File: src/rtl/mem_access_unit.sv
// mem_access_unit
//   Initiator side of the data-memory interface. It takes one load/store at a
//   time from the MEM stage and produces the DM word address, byte enables and
//   write strobe. It returns sign/zero-extended load data, or an exception code
//   when the address is misaligned or out of range.
//
// Parameters
//   WAIT_CYCLES  extra wait cycles before the single DM access cycle (0..15)
//   ADDR_BITS    byte-address width of DM; any set bit above it is out of range
//
// Ports
//   clk, reset            clock; synchronous active-high reset
//   req_valid/req_ready   request handshake (ready only while idle)
//   req_op                000 LW,001 LH,010 LHU,011 LB,100 LBU,101 SW,110 SH,111 SB
//   req_addr/wdata/pc     byte address, low-aligned store data, instruction PC
//   rsp_valid/rsp_ready   response handshake (response held until consumed)
//   rsp_data              extended load data; 0 for stores and exceptions
//   rsp_exc               00 ok, 01 misaligned, 10 out of range
//   dm_wr/dm_be           DM write strobe and byte enables (only during ACCESS)
//   dm_addr               DM word address (latched addr[13:2])
//   dm_wd                 DM write data (latched wdata, unshifted)
//   dm_result/dm_pc       latched byte address and PC, used for DM logging
//   dm_rd                 DM read word, combinational from dm_addr
module mem_access_unit #(
  parameter int unsigned WAIT_CYCLES = 0,
  parameter int unsigned ADDR_BITS   = 14
) (
  input  logic        clk,
  input  logic        reset,
  input  logic        req_valid,
  output logic        req_ready,
  input  logic [2:0]  req_op,
  input  logic [31:0] req_addr,
  input  logic [31:0] req_wdata,
  input  logic [31:0] req_pc,
  output logic        rsp_valid,
  input  logic        rsp_ready,
  output logic [31:0] rsp_data,
  output logic [1:0]  rsp_exc,
  output logic        dm_wr,
  output logic [3:0]  dm_be,
  output logic [11:0] dm_addr,
  output logic [31:0] dm_wd,
  output logic [31:0] dm_result,
  output logic [31:0] dm_pc,
  input  logic [31:0] dm_rd
);

  typedef enum logic [1:0] {S_IDLE, S_WAIT, S_ACCESS, S_RESP} state_t;
  typedef enum logic [2:0] {
    OP_LW, OP_LH, OP_LHU, OP_LB, OP_LBU, OP_SW, OP_SH, OP_SB
  } op_t;

  localparam logic [3:0] WAIT_INIT = 4'((WAIT_CYCLES > 0) ? (WAIT_CYCLES - 1) : 0);

  state_t      state_q;
  op_t         op_q;
  logic [31:0] addr_q, wdata_q, pc_q;
  logic [3:0]  cnt_q;
  logic        rsp_valid_q, dm_wr_q;
  logic [31:0] rsp_data_q;
  logic [1:0]  rsp_exc_q;
  logic [3:0]  dm_be_q;

  op_t         req_op_d;
  logic [1:0]  exc_d;
  op_t         acc_op_d;
  logic [1:0]  acc_lo_d;
  logic        wr_d;
  logic [3:0]  be_d;
  logic [15:0] half_d;
  logic [7:0]  byte_d;
  logic [31:0] ld_d;

  always_comb begin
    req_op_d = op_t'(req_op);

    // Misaligned takes priority over out of range.
    exc_d = 2'b00;
    if (((req_op_d == OP_LW || req_op_d == OP_SW) && req_addr[1:0] != 2'b00) ||
        ((req_op_d == OP_LH || req_op_d == OP_LHU || req_op_d == OP_SH) && req_addr[0]))
      exc_d = 2'b01;
    else if ((req_addr >> ADDR_BITS) != '0)
      exc_d = 2'b10;

    // Strobes are registered on entry to ACCESS. When WAIT is skipped, the
    // request fields have not been latched yet, so they come from the inputs.
    acc_op_d = (state_q == S_IDLE) ? req_op_d : op_q;
    acc_lo_d = (state_q == S_IDLE) ? req_addr[1:0] : addr_q[1:0];
    wr_d = 1'b0;
    be_d = '0;
    unique case (acc_op_d)
      OP_SW: begin wr_d = 1'b1; be_d = 4'b1111; end
      OP_SH: begin wr_d = 1'b1; be_d = acc_lo_d[1] ? 4'b1100 : 4'b0011; end
      OP_SB: begin wr_d = 1'b1; be_d = 4'b0001 << acc_lo_d; end
      default: ;
    endcase

    half_d = addr_q[1] ? dm_rd[31:16] : dm_rd[15:0];
    byte_d = 8'(dm_rd >> {addr_q[1:0], 3'b000});
    ld_d   = '0;
    unique case (op_q)
      OP_LW:  ld_d = dm_rd;
      OP_LH:  ld_d = {{16{half_d[15]}}, half_d};
      OP_LHU: ld_d = {16'h0000, half_d};
      OP_LB:  ld_d = {{24{byte_d[7]}}, byte_d};
      OP_LBU: ld_d = {24'h000000, byte_d};
      default: ld_d = '0;
    endcase
  end

  always_ff @(posedge clk) begin
    if (reset) begin
      state_q     <= S_IDLE;
      op_q        <= OP_LW;
      addr_q      <= '0;
      wdata_q     <= '0;
      pc_q        <= '0;
      cnt_q       <= '0;
      rsp_valid_q <= 1'b0;
      rsp_data_q  <= '0;
      rsp_exc_q   <= '0;
      dm_wr_q     <= 1'b0;
      dm_be_q     <= '0;
    end else begin
      unique case (state_q)
        S_IDLE: begin
          if (req_valid) begin
            op_q    <= req_op_d;
            addr_q  <= req_addr;
            wdata_q <= req_wdata;
            pc_q    <= req_pc;
            if (exc_d != 2'b00) begin
              rsp_exc_q   <= exc_d;
              rsp_data_q  <= '0;
              rsp_valid_q <= 1'b1;
              state_q     <= S_RESP;
            end else if (WAIT_CYCLES > 0) begin
              cnt_q   <= WAIT_INIT;
              state_q <= S_WAIT;
            end else begin
              dm_wr_q <= wr_d;
              dm_be_q <= be_d;
              state_q <= S_ACCESS;
            end
          end
        end
        S_WAIT: begin
          if (cnt_q == 4'd0) begin
            dm_wr_q <= wr_d;
            dm_be_q <= be_d;
            state_q <= S_ACCESS;
          end else begin
            cnt_q <= cnt_q - 4'd1;
          end
        end
        S_ACCESS: begin
          dm_wr_q     <= 1'b0;
          dm_be_q     <= '0;
          rsp_exc_q   <= 2'b00;
          rsp_data_q  <= ld_d;
          rsp_valid_q <= 1'b1;
          state_q     <= S_RESP;
        end
        S_RESP: begin
          if (rsp_ready) begin
            rsp_valid_q <= 1'b0;
            state_q     <= S_IDLE;
          end
        end
        default: state_q <= S_IDLE;
      endcase
    end
  end

  assign req_ready = (state_q == S_IDLE);
  assign rsp_valid = rsp_valid_q;
  assign rsp_data  = rsp_data_q;
  assign rsp_exc   = rsp_exc_q;
  assign dm_wr     = dm_wr_q;
  assign dm_be     = dm_be_q;
  assign dm_addr   = addr_q[13:2];
  assign dm_wd     = wdata_q;
  assign dm_result = addr_q;
  assign dm_pc     = pc_q;

endmodule

File: config.mk
export PLATFORM = asap7
export DESIGN_NAME = mem_access_unit
export DESIGN_NICKNAME = d
export VERILOG_FILES = /design/src/rtl/mem_access_unit.sv
export SDC_FILE = /design/constraint.sdc
export NUM_CORES = 1
export LEC_CHECK = 0
export BUFFER_PORTS_ARGS = -buffer_cell BUFx2_ASAP7_75t_R
export CORE_UTILIZATION = 47
export CORNER = BC
export CTS_BUF_LIST = BUFx2_ASAP7_75t_R
export DETAILED_ROUTE_END_ITERATION = 16
export PLACE_DENSITY = 0.8
export SLEW_MARGIN = 25
export SYNTH_ARGS = -nofsm -noshare
export SYNTH_HDL_FRONTEND = slang
export SYNTH_SLANG_ARGS = --single-unit
File: constraint.sdc
# times in ps, capacitances in fF
create_clock -name clk -period 230 [get_ports clk]
set_input_delay 46 -clock clk [delete_from_list [all_inputs] [get_ports clk]]
set_output_delay 46 -clock clk [all_outputs]
set_load 2 [all_outputs]
## After elaboration in Yosys (flattened, before gate mapping)

Cells that the tools add are included.

| word-level totals | value |
|---|---|
| bits in read-only memories | 0 |
| register bits after elaboration | 145 |
| input port bits | 135 |
| word-level logic and storage cells | 89 |
| output and inout port bits | 149 |
| memories | 0 |
| latch bits | 0 |
| memory bits (writable) | 0 |

| operators by class | value |
|---|---|
| shift-type cells | 2 |
| equal/unequal tests | 19 |
| order comparisons | 0 |
| multipliers | 0 |
| add/subtract/negate cells | 1 |
| mux-type cells | 32 |
| reductions and logical operators | 23 |
| div/mod/pow operators | 0 |
| bitwise logic cells | 1 |

Operator list:

| kind | number |
|---|---|
| 32-bit case mux with 5 select lines | 1 |
| 32-bit 2-to-1 mux | 2 |
| 32-bit case mux with 2 select lines | 1 |
| 32-bit nonzero test | 1 |
| 32-bit by 5-bit >> shifter with 8-bit output | 1 |
| 4-bit case mux with 3 select lines | 2 |
| 3-bit == test (second input constant) | 6 |
| 16-bit 2-to-1 mux | 1 |
| 2-bit 2-to-1 mux | 8 |
| 4-bit 2-to-1 mux | 4 |
| 3-bit by 2-bit == test with 1-bit output (second input constant) | 3 |
| 1-bit 2-to-1 mux | 8 |
| 2-bit != test (second input constant) | 4 |
| 2-bit case mux with 4 select lines | 1 |
| 4-bit AND reduction | 2 |
| 3-bit by 1-bit == test with 1-bit output (second input constant) | 2 |
| 3-bit logical NOT | 2 |
| 1-bit case mux with 3 select lines | 2 |
| 3-bit AND reduction | 2 |
| 2-bit nonzero test | 3 |
| 3-bit nonzero test | 2 |
| 2-bit == test (second input constant) | 2 |
| 4-bit logical NOT | 1 |
| 1-bit logical OR | 4 |
| 11 further kinds | 13 |

## Logic depth before layout (Yosys ltp)

Gate-level depths: netlist of the first run.

| logic depth | value |
|---|---|
| depth in word-level cells | 10 |
| depth in mapped cells | 8 |
| mapped depth without buffers | 7 |

## Worst setup path after synthesis of the first run

Ideal clock, no wire load.

| timing | value |
|---|---|
| kind | in2reg |
| start point | input req_addr[30] |
| end point | register rsp_data_q[23] (netlist: rsp_data[23]) |
| data arrival time | 211.8 ps |
| stages | 7 |
| setup slack | 2.9 ps |
| setup time | 15.3 ps |
| cell sequence | OR4x1 -> OR5x1 -> OR3x2 -> OAI21x1 -> AO21x2 -> BUFx6f -> AO32x2 |

| between the ends | value |
|---|---|
| cells in the longest elaborated chain, start to end | 6 |

RTL lines:

| element | RTL line | text |
|---|---|---|
| from (decl) | 33 | `input logic [31:0] req_addr,` |
| 32-bit nonzero test | 83 | `else if ((req_addr >> ADDR_BITS) != '0)` |
| 2-bit 2-to-1 mux | 83 |  |
| 2-bit 2-to-1 mux | 80 | `if (((req_op_d == OP_LW \|\| req_op_d == OP_SW) && req_addr[1:0] != 2'b00) \|\|` |
| 2-bit nonzero test | 133 | `if (exc_d != 2'b00) begin` |
| 2-bit by 1-bit != test with 1-bit output (no line) | -- |  |
| 3-bit AND reduction (no line) | -- |  |
| to (signal assigned) | 161 | `rsp_data_q <= ld_d;` |
| to (decl) | 61 | `logic [31:0] rsp_data_q;` |

No other way between the ends.
A chain may end at the register's enable or synchronous reset.

## Worst setup path in the final report of the first run

| timing | value |
|---|---|
| start point | register state_q[1] |
| end point | output req_ready |

| between the ends | value |
|---|---|
| cells in the longest elaborated chain, start to end | 1 |

RTL lines:

| element | RTL line | text |
|---|---|---|
| from (decl) | 56 | `state_t state_q;` |
| from (signal assigned) | 114 | `state_q <= S_IDLE;` |
| from (signal assigned) | 137 | `state_q <= S_RESP;` |
| from (signal assigned) | 140 | `state_q <= S_WAIT;` |
| 2-bit logical NOT | 176 | `assign req_ready = (state_q == S_IDLE);` |
| to (decl) | 31 | `output logic req_ready,` |

No other way between the ends.

==> reports/results.txt, run 1 <==
status: finished clean
die height: 16.49 um
clock buffer depth: 2
Final ANT Viol Nets: 0
synthesized-area fraction occupied by adder cells: 0%
Worst Hold End: dm_result[30]$_SDFFE_PP0P_
FF-to-FF End: rsp_data[31]$_SDFFE_PP0P_
FP Rows: 53
Max VDD drop: 7.121 mV
die width: 16.49 um
Post-Place Cell Area: 119.6 um^2
fin worst setup slack: 14.20 ps
largest net degree at the start of global routing: 116
clock-pin slew on the worst setup and hold paths: 33 ps
critical path type: reg2out
leakage power total: 79.80 nW
fraction of layout cells with a size suffix above 1: 55.18%
Synth-to-Final Area Change: 32.65%
Setup-failing EPs final: 0
commonest cells after routing, fill and taps aside: 392 x BUFx2, 152 x AO21x1, 144 x INVx1, 144 x DFFHQNx1, 112 x OA211x2
Compound-Gate Fraction of Synth Area: 35.47%
Clk Latency, worst-skew pair: 62 ps
maximum clock frequency: 4.634 GHz
WP buf/inv: 3
Arr. time, crit path: 170 ps
Avg Inst Size Synth: 0.1234 um^2
cell area after layout: 131.0 um^2
commonest non-fill, non-tap cell in the layout: BUFx2
worst-case reg-to-reg path depth: 6
diode count: 0
Power Density: 19610 nW/um^2
slowest CP cell: DFFHQNx2
Worst Setup Start Kind: flop
detailed-route via count: 9122
Core Footprint: 206.3 um^2
Yosys cell types: 30
simple-gate share of the synthesized area: 8.625%
Max-slew headroom: 48.55%
WL final: 2726 um
H-tree depth: 4
WHS Path Cells: 2
ys flop type: DFFHQNx1
IO Pins: 284
CTS tree: done
Max-cap violations: 0
DRT Pass-1 Iters: 4
Port Buffers: 283
yosys warns: 1
Final Hold Fails: 0
worst-path maximum fanout: 12
final HPWL from detailed placement: 1857 um
vias per cell: 7.166
RSZ-0062 raised after global routing: false
dpl ws: -17.07 ps
Layout Cells excl Fill: 1273
global-route wire length before repair: 4146 um
All-Layer GR Usage: 11.94%
XOR/XNOR Fraction of Synth Area: 0.3249%
Worst path max stage delay: 51 ps
Post-Synthesis Cells: 800
Crit path max-delay family: flip-flops
DR WL/cell: 2.141 um
First DRT Iteration DRCs: 268
internal reg-to-reg setup slack: 17 ps
HP Class: in2reg
cell area after synthesis: 98.72 um^2
placed insts: 1140
sequential share of the synthesized area: 42.83%
Die Area: 272.0 um^2
sequential cell area: 42.30 um^2
Worst Tran Pin Value: 164.6 ps
total grt overflow: 0
Final Max Tran Viols: 0
final worst path period share: 93.83%
minimum clock period: 215.8 ps
Clock Skew: 5.051 ps
Inserted Clock Buffers: 17
combinational family with the most area after synthesis: compound AO/OA/AOI/OAI gates
Seq cells post-synth: 145
DRC Markers: 0
Mapped Nets: 935
r2r startpoint: dm_result[1]$_SDFFE_PP0P_
CTS Root Cell: BUFx2
Fill cells: 1034
Layout Nets: 1289
crit-path cells: NAND2x2 -> INVx3 -> BUFx16f -> BUFx6f
Placer Congestion: 0.5992
TNS Setup: 0 ps
Worst Setup End Kind: primary output
vias in the first global route: 8473
clk sinks: 145
area of the multi-input gates: 43.97 um^2
required time of the critical path: 184 ps
Initial Util: 47.85%
Async S/R FF share, synth: 0%
Hold Crit Start: req_addr[30]
-- power by group --
group / switching [W] / leakage, nW / internal (W)
Sequential: 0.0000333 / 23.6 / 0.00109
Combinational: 0.000411 / 54.2 / 0.000454
Clock: 0.000423 / 1.96 / 0.000158
-- worst reg2reg max path: stages, from the launching register on --
cell      delay, ps
DFFHQNx1         58
INVx1            24
OA211x2          28
OA21x2           18
AO21x2           34
AO21x1           26
AO32x2           25
-- cell type report --
type / count / share of cell area (%)
timing repair buffer: 415 / 24.26
inverter: 146 / 4.910
tap: 106 / 2.360
sequential: 145 / 32.30
multi-input combinational: 429 / 33.58
clock buffer: 17 / 0.9463
clock inverter: 15 / 1.648
-- logic make-up (layout without fill, tap and decap cells) --
family,count (synthesis),after routing
buffers and inverters,226,593
AO/OA/AOI/OAI,333,333
XOR/XNOR,2,2
AND/OR/NAND/NOR,94,94
flip-flops,145,145
-- how the worst max path moves through the flow --
| stage | depth (start not counted) | slack [ps] | endpoint | start |
|---|---|---|---|---|
| after CTS | 4 | 0.9 | req_ready | state_q[1]$_SDFFE_PP0P_ |
| after global placement | 8 | -15 | rsp_data[13]$_SDFFE_PP0P_ | req_addr[30] |
| final | 4 | 14 | req_ready | state_q[1]$_SDFFE_PP0P_ |
| after floorplan | 7 | 3 | rsp_data[23]$_SDFFE_PP0P_ | req_addr[30] |
| after global routing | 4 | 3 | req_ready | state_q[1]$_SDFFE_PP0P_ |
| after detailed placement | 8 | -17 | rsp_data[13]$_SDFFE_PP0P_ | req_addr[30] |
-- repair_timing --
action                     CTS  global route
resized for setup            6             3
pin swaps                    1             1
setup endpoints to repair    1             1
hold buffers                88             5
cloned                       0             2
hold endpoints to repair    88             5
setup buffers                2             4
-- per-layer routing --
layer / routed length [um] / share of wire [%] / track usage [%] / vias up
M4: 394 / 14 / 6.185 / 184
M1: - / - / - / 3482
M5: 164 / 6.0 / 4.543 / 0
M2: 884 / 32 / 25.09 / 4670
M6: 0 / 0 / 0 / 0
M3: 1282 / 47 / 22.96 / 786
M7: 0 / 0 / 0 / -
-- flip-flops by register name, summed over array words and instances, names as in the netlist --
signal     count
cnt_q          4
dm_be          4
dm_pc         32
dm_result     32
dm_wd         32
dm_wr          1
op_q           3
rsp_data      32
rsp_exc        2
rsp_valid      1
state_q        2
-- metrics by stage --
stage          hold WS (ps)  util [%]  total power (W)
5_1_grt              0.2305     63.47         0.002636
3_5_place_dp          41.65     57.95         0.001953
2_1_floorplan         40.08         -         0.001740
3_3_place_gp          41.74     57.95         0.001949
4_1_cts              0.1770     62.92         0.002545
6_report              6.637     63.47         0.002568
-- synth_stat cells, drive strengths merged, types with 2 or more instances --
| cell type | instances | share of area (%) |
|---|---|---|
| INV | 146 | 6.5 |
| AND5 | 3 | 0.35 |
| AOI21 | 2 | 0.24 |
| DFFHQN | 145 | 43 |
| OR4 | 3 | 0.31 |
| BUF | 80 | 6.3 |
| OAI21 | 5 | 0.59 |
| AND2 | 20 | 1.8 |
| AND4 | 3 | 0.31 |
| OR2 | 13 | 1.2 |
| OA21 | 12 | 1.2 |
| AO21 | 154 | 14 |
| AND3 | 13 | 1.2 |
| AO32 | 37 | 4.8 |
| OR3 | 14 | 1.3 |
| NOR2 | 17 | 1.5 |
| OA211 | 112 | 13 |
| XNOR2 | 2 | 0.32 |
| NAND2 | 6 | 0.53 |
| AO221 | 7 | 1.0 |
(Power assumes the default switching activity.)
==> run 2, diff against run 1 <==
--- a/config.mk
+++ b/config.mk
@@ -6,11 +6,11 @@
 export NUM_CORES = 1
 export LEC_CHECK = 0
 export BUFFER_PORTS_ARGS = -buffer_cell BUFx2_ASAP7_75t_R
-export CORE_UTILIZATION = 47
+export CORE_UTILIZATION = 52
 export CORNER = BC
 export CTS_BUF_LIST = BUFx2_ASAP7_75t_R
 export DETAILED_ROUTE_END_ITERATION = 16
-export PLACE_DENSITY = 0.8
+export PLACE_DENSITY = 0.83
 export SLEW_MARGIN = 25
 export SYNTH_ARGS = -nofsm -noshare
 export SYNTH_HDL_FRONTEND = slang
==> constraint.sdc (replaced) <==
# times in ps, capacitances in fF
create_clock -name clk -period 200 [get_ports clk]
set_input_delay 40 -clock clk [delete_from_list [all_inputs] [get_ports clk]]
set_output_delay 40 -clock clk [all_outputs]
set_load 2 [all_outputs]
==> run 2 against run 1 <==
Compared with the run above: the flow now finishes with violations (setup timing); non-clock buffer count up 25; utilization up 7.8 points; sequential share of layout area down 0.27 points; global-route usage up 1.6 points; sequential power up 15%; clock-buffer cell count up 3; critical path depth up 3; sequential cell count unchanged; die area down 8.5%; clock skew down 0.65 ps; power up 12%; first-iteration DRC count up 4.5%; critical endpoint is now rsp_data[22]$_SDFFE_PP0P_; largest cell class unchanged; largest power group unchanged.
==> reports/results.txt, run 2 (synthesized netlist as in run 1, its figures left out) <==
status: finished, violations left
failing checks: setup timing
internal reg-to-reg setup slack: -3 ps (-20 ps)
clock share of power: 19.9% (-2.7 points)
Inserted Clock Buffers: 17 (unchanged)
Crit path max-delay family: compound AO/OA/AOI/OAI gates
critical path type: reg2reg
Max VDD drop: 7.914 mV (+11%)
maximum clock frequency: 4.917 GHz
slowest CP cell: DFFHQNx1
Final Hold Fails: 0 (unchanged)
Clk Latency, worst-skew pair: 58 ps (-3 ps)
diode count: 0 (unchanged)
global-route wire length before repair: 4318 um (+4.1%)
Worst Hold End: dm_result[1]$_SDFFE_PP0P_
Worst Setup Start Kind: flop
fin worst setup slack: -3.394 ps (-17.59 ps)
commonest non-fill, non-tap cell in the layout: BUFx2
Post-Place Cell Area: 121.5 um^2 (+1.6%)
CTS Root Cell: BUFx2
switching share of power: 32.44% (-1.3 points)
commonest cells after routing, fill and taps aside: 395 x BUFx2, 151 x AO21x1, 145 x DFFHQNx1
RSZ-0062 raised after global routing: true
Die Area: 248.9 um^2 (-8.5%)
cell area after layout: 132.0 um^2 (+0.81%)
Layout Nets: 1315 (+2.0%)
CTS tree: done
final HPWL from detailed placement: 1975 um (+6.4%)
Seq pwr share: 44.7% (+1.0 points)
Worst path max stage delay: 48 ps (-3 ps)
Initial Util: 53.31% (+5.5 points)
Final ANT Viol Nets: 0 (unchanged)
worst-case reg-to-reg path depth: 7 (+1)
Switching Power: 0.0009344 W (+7.8%)
vias per cell: 7.193 (+0.39%)
All-Layer GR Usage: 13.55% (+1.6 points)
FP Rows: 50 (-5.7%)
Max-slew headroom: 69.35% (+21 points)
worst-path maximum fanout: 8 (-4)
Placer Congestion: 0.5962 (-0.50%)
leakage power total: 81.87 nW (+2.6%)
Arr. time, crit path: 262 ps (+93 ps)
Worst Setup End Kind: flop
Final Max Tran Viols: 0 (unchanged)
Hold Crit Start: req_addr[1]
largest net degree at the start of global routing: 48 (-59%)
WHS Path Cells: 2 (unchanged)
Port Buffers: 283 (unchanged)
DRC Markers: 0 (unchanged)
DRT Pass-1 Iters: 4 (unchanged)
die width: 15.78 um (-4.3%)
Synth-to-Final Area Change: 33.73%
Setup-failing EPs final: 16 (+16)
IO Pins: 284 (unchanged)
fraction of layout cells with a size suffix above 1: 56.29% (+1.1 points)
H-tree depth: 4 (unchanged)
Clock Skew: 4.404 ps (-0.6469 ps)
Worst Tran Pin Value: 98.07 ps (-66.56 ps)
First DRT Iteration DRCs: 280 (+4.5%)
clock buffer depth: 2 (unchanged)
Comb pwr share: 35.4% (+1.7 points)
clk sinks: 145 (unchanged)
HP Class: in2reg
Fill cells: 890 (-14%)
FF-to-FF End: rsp_data[22]$_SDFFE_PP0P_
die height: 15.78 um (-4.3%)
final worst path period share: 101.7%
required time of the critical path: 259 ps (+75 ps)
detailed-route via count: 9294 (+1.9%)
crit-path cells: BUFx6f -> OR2x2 -> OA211x2 -> OA21x2 -> AO21x2 -> AO21x1 -> AO32x2
total chip power: 0.002880 W (+12%)
Max-cap violations: 0 (unchanged)
Int Power: 0.001946 W (+14%)
Core Footprint: 185.2 um^2 (-10%)
DR WL/cell: 2.192 um (+2.4%)
minimum clock period: 203.4 ps
WP buf/inv: 1 (-2)
total grt overflow: 0 (unchanged)
vias in the first global route: 8807 (+3.9%)
clock-pin slew on the worst setup and hold paths: 28 ps (-5 ps)
r2r startpoint: dm_result[1]$_SDFFE_PP0P_
Power Density: 21820 nW/um^2 (+11%)
WL final: 2832 um (+3.9%)
run 2: power by group through the flow:
stage | Sequential [W] | Clock, W | Combinational, W
after floorplan | 0.00133 | 0 | 0.000675
after global placement | 0.00133 | 0 | 0.000928
after detailed placement | 0.00133 | 0 | 0.000933
after CTS | 0.00129 | 0.000574 | 0.00100
after global routing | 0.00129 | 0.000608 | 0.00106
final | 0.00129 | 0.000574 | 0.00102
run 2: layout make-up:
type                       count  area [um^2]  share of cell area (%)
inverter                     146        6.444                   4.881
sequential                   145        42.28                   32.03
tap                          100        2.916                   2.209
clock buffer                  20        1.458                   1.104
timing repair buffer         440        34.00                   25.75
multi-input combinational    430        44.10                   33.41
clock inverter                11       0.8165                  0.6184
run 2: timing repair:
item	in CTS	in global routing
endpoints found under the hold margin	94	0
gates cloned	2	0
resized for setup	13	4
setup buffers	7	6
pin swaps	3	8
hold buffers	93	0
endpoints found under the setup margin	2	24
run 2: how the worst max path moves through the flow:
stage / from / to / slack [ps] / cells past startpoint
finish: dm_result[1]$_SDFFE_PP0P_ / rsp_data[22]$_SDFFE_PP0P_ / -3 / 7
detailed placement: req_addr[30] / rsp_data[3]$_SDFFE_PP0P_ / -29 / 8
floorplan: dm_result[1]$_SDFFE_PP0P_ / rsp_data[21]$_SDFFE_PP0P_ / -13 / 8
global route: dm_result[1]$_SDFFE_PP0P_ / rsp_data[30]$_SDFFE_PP0P_ / -7 / 7
CTS: state_q[1]$_SDFFE_PP0P_ / req_ready / -4 / 4
global placement: req_addr[30] / rsp_data[3]$_SDFFE_PP0P_ / -29 / 8
run 2: metal layers:
layer  share of wire (%)  vias to the layer above  GRT usage [%]  wire length [um]
M1                     -                     3535              -                 -
M3                    47                      796          26.58              1336
M4                    14                      205          6.853               410
M7                     0                        -              0                 0
M6                     0                        0              0                 0
M2                    31                     4758          27.61               892
M5                   6.8                        0          5.635               193
run 2: worst register-to-register path: stages (launching register included):
cell and delay [ps]:
DFFHQNx1 48, BUFx6f 18, OR2x2 17, OA211x2 28
OA21x2 20, AO21x2 27, AO21x1 21, AO32x2 25
run 2: per-stage QoR:
step           setup slack (ps)  hold WS, ps  std cells  setup TNS [ps]  utilization (%)
2_1_floorplan            -12.75        40.08        800          -339.0                -
3_3_place_gp             -28.59        40.94       1157          -954.0            65.63
3_5_place_dp             -29.05        41.87       1157          -976.4            65.63
6_report                 -3.394        5.331       1292          -38.55            71.30
4_1_cts                  -4.408        2.135       1289          -14.22            71.15
5_1_grt                  -6.546       0.3816       1292          -85.95            71.30
